`src/rtl/usb_tx_fifo.sv`:
```
// rtl/usb_tx_fifo.sv - USB serial transmitter: byte FIFO feeding SYNC, NRZI, bit stuffing and EOP on D+/D-
// Line bits advance only on the bit strobe; every state describes the bit currently driven on the line.
package usb_tx_fifo_pkg;
  // {dp, dm} with low-speed polarity: J = D- high, K = D+ high
  typedef enum logic [1:0] {D_SE0 = 2'b00, D_J = 2'b01, D_K = 2'b10} d_port_t;
endpackage

module usb_tx_fifo
  import usb_tx_fifo_pkg::*;
#(
  parameter int CLK_PER_BIT = 16,
  parameter bit LOW_SPEED   = 1'b1,
  parameter int FIFO_DEPTH  = 4
) (
  input  logic       clk,
  input  logic       reset,
  output d_port_t    d_o,
  output logic       d_en,
  input  logic [7:0] data,
  input  logic       last,
  input  logic       valid,
  output logic       ready,
  input  logic       abort,
  output logic       busy,
  output logic       done,
  output logic       underrun
);
  localparam int AW = $clog2(FIFO_DEPTH);
  localparam int CW = $clog2(CLK_PER_BIT);
  localparam logic [CW-1:0] CNT_MAX = CW'(CLK_PER_BIT - 1);
  localparam logic [AW:0]   DEPTH   = (AW + 1)'(FIFO_DEPTH);
  localparam d_port_t SYM_J = LOW_SPEED ? D_J : D_K;
  localparam d_port_t SYM_K = LOW_SPEED ? D_K : D_J;

  typedef enum logic [2:0] {S_IDLE, S_SYNC, S_DATA, S_ABORT, S_EOP} state_t;

  // Reset asserts asynchronously and is released on a clock edge
  logic [1:0] rst_sync;
  logic       rst_n;
  always_ff @(posedge clk or negedge reset) begin
    if (!reset) rst_sync <= 2'b00;
    else        rst_sync <= {rst_sync[0], 1'b1};
  end
  assign rst_n = rst_sync[1];

  logic [8:0]  mem [FIFO_DEPTH];
  logic [AW:0] wr_ptr, rd_ptr, count;
  logic        full, empty, push, pop, fsm_pop, flush_pop;
  logic [8:0]  head;

  assign count = wr_ptr - rd_ptr;
  assign full  = (count == DEPTH);
  assign empty = (count == '0);
  assign head  = mem[rd_ptr[AW-1:0]];

  state_t      state, state_n;
  logic [CW-1:0] cnt;
  logic [2:0]  bitcnt, bitcnt_n;
  logic [7:0]  shreg, shreg_n;
  logic        cur_last, last_n;
  logic [2:0]  ones, ones_n;
  logic        lvl, lvl_n;
  logic        se0, se0_n;
  logic        abort_pend, flush, flush_set;
  logic        strobe, eff_abort, in_tx, emit, emit_bit;

  assign ready     = rst_n && !full && (state != S_ABORT);
  assign push      = valid && ready;
  assign flush_pop = flush && !empty;
  assign pop       = fsm_pop || flush_pop;
  assign strobe    = (state != S_IDLE) && (cnt == CNT_MAX);
  assign in_tx     = (state == S_SYNC) || (state == S_DATA);
  assign eff_abort = abort_pend || abort;
  assign d_en      = (state != S_IDLE);
  assign busy      = (state != S_IDLE);

  always_ff @(posedge clk) begin
    if (push) mem[wr_ptr[AW-1:0]] <= {last, data};
  end

  always_ff @(posedge clk or negedge rst_n) begin
    if (!rst_n) begin
      wr_ptr <= '0;
      rd_ptr <= '0;
    end else begin
      if (push) wr_ptr <= wr_ptr + 1'b1;
      if (pop)  rd_ptr <= rd_ptr + 1'b1;
    end
  end

  always_comb begin
    state_n   = state;
    bitcnt_n  = bitcnt;
    shreg_n   = shreg;
    last_n    = cur_last;
    ones_n    = ones;
    lvl_n     = lvl;
    se0_n     = se0;
    fsm_pop   = 1'b0;
    flush_set = 1'b0;
    underrun  = 1'b0;
    done      = 1'b0;
    emit      = 1'b0;
    emit_bit  = 1'b0;
    case (state)
      S_IDLE: begin
        lvl_n  = 1'b1;
        se0_n  = 1'b0;
        ones_n = 3'd0;
        if (!empty && !flush) begin
          state_n  = S_SYNC;
          bitcnt_n = 3'd0;
          last_n   = 1'b0;
          emit     = 1'b1;
        end
      end
      S_SYNC: begin
        if (strobe) begin
          if (eff_abort) begin
            state_n  = S_ABORT;
            bitcnt_n = 3'd0;
          end else if (bitcnt != 3'd7) begin
            bitcnt_n = bitcnt + 3'd1;
            emit     = 1'b1;
            emit_bit = (bitcnt == 3'd6);
          end else begin
            fsm_pop  = 1'b1;
            shreg_n  = head[7:0];
            last_n   = head[8];
            bitcnt_n = 3'd0;
            state_n  = S_DATA;
            emit     = 1'b1;
            emit_bit = head[0];
          end
        end
      end
      S_DATA: begin
        // bitcnt is the index of the last data bit sent; a stuff bit leaves it unchanged
        if (strobe) begin
          if (eff_abort) begin
            state_n  = S_ABORT;
            bitcnt_n = 3'd0;
          end else if (ones == 3'd6) begin
            emit = 1'b1;
          end else if (bitcnt != 3'd7) begin
            bitcnt_n = bitcnt + 3'd1;
            shreg_n  = {1'b0, shreg[7:1]};
            emit     = 1'b1;
            emit_bit = shreg[1];
          end else if (cur_last) begin
            state_n  = S_EOP;
            bitcnt_n = 3'd0;
            se0_n    = 1'b1;
            lvl_n    = 1'b1;
            ones_n   = 3'd0;
          end else if (!empty) begin
            fsm_pop  = 1'b1;
            shreg_n  = head[7:0];
            last_n   = head[8];
            bitcnt_n = 3'd0;
            emit     = 1'b1;
            emit_bit = head[0];
          end else begin
            underrun = 1'b1;
            state_n  = S_ABORT;
            bitcnt_n = 3'd0;
          end
        end
      end
      S_ABORT: begin
        // line level simply holds: eight unstuffed ones
        if (strobe) begin
          if (bitcnt != 3'd7) begin
            bitcnt_n = bitcnt + 3'd1;
          end else begin
            flush_set = !cur_last;
            state_n   = S_EOP;
            bitcnt_n  = 3'd0;
            se0_n     = 1'b1;
            lvl_n     = 1'b1;
            ones_n    = 3'd0;
          end
        end
      end
      S_EOP: begin
        if (strobe) begin
          if (bitcnt == 3'd0) begin
            bitcnt_n = 3'd1;
          end else if (bitcnt == 3'd1) begin
            bitcnt_n = 3'd2;
            se0_n    = 1'b0;
          end else begin
            done    = 1'b1;
            state_n = S_IDLE;
          end
        end
      end
      default: state_n = S_IDLE;
    endcase
    if (emit) begin
      se0_n  = 1'b0;
      lvl_n  = emit_bit ? lvl : ~lvl;
      ones_n = emit_bit ? ones + 3'd1 : 3'd0;
    end
  end

  always_ff @(posedge clk or negedge rst_n) begin
    if (!rst_n) begin
      state      <= S_IDLE;
      cnt        <= '0;
      bitcnt     <= 3'd0;
      shreg      <= 8'd0;
      cur_last   <= 1'b0;
      ones       <= 3'd0;
      lvl        <= 1'b1;
      se0        <= 1'b0;
      abort_pend <= 1'b0;
      flush      <= 1'b0;
    end else begin
      state      <= state_n;
      cnt        <= (state == S_IDLE || strobe) ? '0 : cnt + CW'(1);
      bitcnt     <= bitcnt_n;
      shreg      <= shreg_n;
      cur_last   <= last_n;
      ones       <= ones_n;
      lvl        <= lvl_n;
      se0        <= se0_n;
      abort_pend <= in_tx && (state_n == S_SYNC || state_n == S_DATA) && eff_abort;
      // Discard the rest of an abandoned packet, up to its 'last' entry
      if (flush_set)                     flush <= 1'b1;
      else if (flush && (empty || head[8])) flush <= 1'b0;
    end
  end

  always_comb begin
    if (state == S_IDLE) d_o = SYM_J;
    else if (se0)        d_o = D_SE0;
    else                 d_o = lvl ? SYM_J : SYM_K;
  end
endmodule

```
`config.mk`:
```
export PLATFORM = ihp-sg13g2
export DESIGN_NAME = usb_tx_fifo
export DESIGN_NICKNAME = d
export VERILOG_FILES = /design/src/rtl/usb_tx_fifo.sv
export SDC_FILE = /design/constraint.sdc
export NUM_CORES = 1
export LEC_CHECK = 0
export BUFFER_PORTS_ARGS = -buffer_cell sg13g2_buf_2
export CORE_ASPECT_RATIO = 2
export CORE_UTILIZATION = 30
export CTS_CLUSTER_DIAMETER = 40
export CTS_CLUSTER_SIZE = 5
export DETAILED_ROUTE_END_ITERATION = 6
export SLEW_MARGIN = 20
export SYNTH_ARGS = -nofsm -noshare
export SYNTH_HDL_FRONTEND = slang
export SYNTH_SLANG_ARGS = --single-unit
```
`constraint.sdc`:
```
create_clock -name clk -period 1.5 [get_ports clk]
set_input_delay 0.15 -clock clk [delete_from_list [all_inputs] [get_ports clk]]
set_output_delay 0.15 -clock clk [all_outputs]
set_load 0.1 [all_outputs]
```
==> flow_summary.ini <==
[outcome]
status = finished, violations left
failed_checks = fanout limit

[pwr]
intPower_mw = 6.456
power_frac_comb = 0.281
power.switching_mw = 2.180
switching_share = 0.2524
leakagePower_nw = 863.3
sequentialPowerShare = 0.452
total_power_mw = 8.637
pwr-share-clk = 0.266
power_density_mw_per_mm2 = 1053
peakVddDrop_mv = 8.554

[place]
numPortBuffers = 19
routabilityCongestion = 0.4533
place_ws_ns = 0.03791
placed_cell_area_mm2 = 0.007185
hpwl_mm = 9.418

[global_routing]
grt-ovfl-total = 0
grt.total_usage = 0.05226
antenna_found_initial = 0
grt_max_degree = 17
grt_pass1_vias = 2805
grt_pass1_wl_mm = 19.07

[cells_and_area]
fin_util = 0.3875
layout-drive-gt1-share = 0.1629
syn2layout_area_growth_pct = 25.98
fin_nets = 448
design_area_mm2 = 0.008201
n_antenna_cell = 0

[timing]
fmaxAchievable_mhz = 702.7
fin_ws_ns = 0.07687
drv_fanout = 1
period_share = 0.9488
rsz0062_at_grt = yes
skew_ns = 0.008803
relSlewSlack = 0.8652
finalSetupViolations = 0
post-route-min-period_ns = 1.423
tns_ns = 0
final_max_slew_viol_count = 0
finalHoldViolCount = 0
tightest_slew_ns = 0.3381

[routing]
vias_per_cell = 6.237
drt_iter0_markers = 149
drt-wirelength-per-cell_um = 27.19
finalWirelength_mm = 12.18
drc = 0
dr.pass1.iters = 4
vias = 2794
antenna_left = 0

[critical_path]
cp.arrival_ns = 1.27
r2r_cells = 9
slowest_delay_ns = 0.24
crit_type = reg -> out
path_max_fanout = 6
crit_required_ns = 1.35
r2r_slack_ns = 0.12
critical_path.slowest_cell = and4_2
cp_cell_sequence = and4_2 -> nand3_1 -> nor2_2 -> and4_1 -> buf_8
startpoint_type = flop
worstSetupEndpointType = output pin

[floorplanning]
io_pins = 20
core_area_mm2 = 0.02116
fp.dieW_um = 139.2
die-area_mm2 = 0.03386
die_h_um = 243.3
taps = 0
rows = 54
initial_core_util = 0.3076

[synthesis]
syn_inst = 325
ys_ff_latch = 69
yosysWarnings = 1
synth_area_mm2 = 0.006510
ys_seq_area_frac = 0.5192
synth_area_per_cell_um2 = 20.03
synth_cell_type_count = 33

[clock_tree]
clock_path_buffers = 2
tritoncts = done
htree_levels = 4
clkSinkCount = 69
cts_buffers = 17
clock_latency_ns = 0.30
hold_buffers = 0
cts-root-buf = buf_8
clk_pin_slew_worst_paths_ns = 0.03

[worst_hold_path]
hold_class = in -> async

[flow_run]
max-cap-violations = 0
-- flip-flops by register name, indices dropped and copies added, names as in the netlist --
register	count
ones	3
wr_ptr	3
se0	1
rst_sync	2
cnt	4
shreg	7
lvl	1
rd_ptr	3
state	3
mem	36
abort_pend	1
cur_last	1
flush	1
bitcnt	3
-- kinds of logic after synthesis --
logic type,after synthesis,synth area share
and+or+nand+nor,101,0.1430
DFF,69,0.5192
muxes,60,0.1948
AOI/OAI and AO/OA,52,0.07747
buffers and inverters,29,0.03540
xor gates and xnor gates,13,0.02899
other,1,0.001115
-- per-layer routing --
layer / part of all wire / wire (µm) / GRT usage / vias to the layer above
Metal1: - / - / - / 1433
Metal2: 0.60 / 7260 / 0.1594 / 1252
Metal3: 0.33 / 4006 / 0.06088 / 109
Metal4: 0.075 / 913 / 0.002074 / 0
Metal5: 0 / 0 / 0 / -
-- critical path, delay by kind of cell (launching register included) --
family	cells	cell delay (ns)
and+or+nand+nor	4	0.65
DFF	1	0.20
buffers and inverters	1	0.12
-- worst paths after layout --
kind,startpoint,to
setup / recovery,cnt[3],underrun
hold / removal,reset,rst_sync[1]
setup reg to reg,state[1],ones[1]
hold reg to reg,rst_sync[0],rst_sync[1]
max in group asynchronous,rst_sync[1],shreg[1]
min in group clk,last,mem[3][8]
-- power groups by stage --
stage / clock [mW] / sequential, mW / combinational, mW
after floorplan: 0 / 3.81 / 1.86
after global placement: 0 / 3.89 / 2.31
after detailed placement: 0 / 3.92 / 2.35
after CTS: 2.34 / 3.90 / 2.38
after global routing: 2.43 / 3.98 / 2.62
final: 2.30 / 3.91 / 2.43
-- final cells by class --
type	count	area (µm²)
Inverter	12	67.13
Sequential cell	69	3400
Clock inverter	11	59.88
Fill cell	1308	12960
Tie cell	37	268.5
Multi-Input combinational cell	226	2919
Timing Repair Buffer	72	707.6
Clock buffer	21	778.4
-- cell usage after synthesis (all sizes together) --
master / number / area [µm²]
nand3b: 3 / 38.10
nand2: 25 / 181.4
or3: 2 / 25.40
o21ai: 23 / 208.7
nand3: 11 / 99.79
and4: 4 / 58.06
a21o: 2 / 25.40
a221oi: 4 / 58.06
and2: 5 / 45.36
dfrbpq: 69 / 3380
or2: 3 / 27.22
nor2: 16 / 119.8
inv: 12 / 65.32
tiehi: 1 / 7.258
mux2: 51 / 925.3
or4: 1 / 14.52
xor2: 8 / 116.1
and3: 3 / 38.10
nand4: 8 / 87.09
a22oi: 2 / 21.70
mux4: 9 / 342.9
nor3: 9 / 88.91
xnor2: 5 / 72.58
nor4: 2 / 21.77
nor2b: 4 / 39.92
buf: 17 / 165.1
a21oi: 21 / 190.5
nand2b: 5 / 45.36
-- per-stage QoR --
stage / hold WS, ns / cells
after floorplan: 0.1836 / 361
after global placement: 0.1883 / 404
after detailed placement: 0.1901 / 404
after CTS: 0.01531 / 437
after global routing: 0.006886 / 448
final: 0.03054 / 448
-- repair_timing --
action,4_1_cts,5_1_grt
setup buffers,1,11
pin swaps,4,7
endpoints found under the hold margin,0,0
setup endpoints to repair,2,39
gates resized for setup,7,16
-- placed cells by master, fill, tap and decap left out, types with 3 or more instances in the layout --
| cell type | count |
|---|---|
| nand2_1 | 24 |
| nand3b_1 | 3 |
| a221oi_1 | 4 |
| or2_1 | 3 |
| buf_8 | 6 |
| tiehi | 37 |
| mux4_1 | 9 |
| dfrbpq_1 | 58 |
| buf_4 | 3 |
| and2_1 | 5 |
| dfrbpq_2 | 11 |
| xnor2_1 | 5 |
| nor3_1 | 6 |
| nand4_1 | 8 |
| xor2_1 | 8 |
| nand2b_1 | 5 |
| inv_1 | 22 |
| buf_16 | 17 |
| nor2_2 | 3 |
| nor2b_1 | 3 |
| nand3_1 | 11 |
| o21ai_1 | 23 |
| mux2_1 | 51 |
| buf_2 | 24 |
| nor3_2 | 3 |
| a21oi_1 | 21 |
| buf_1 | 43 |
| and4_1 | 3 |
| nor2_1 | 13 |
No activity file was read; power rests on OpenSTA's default activity.
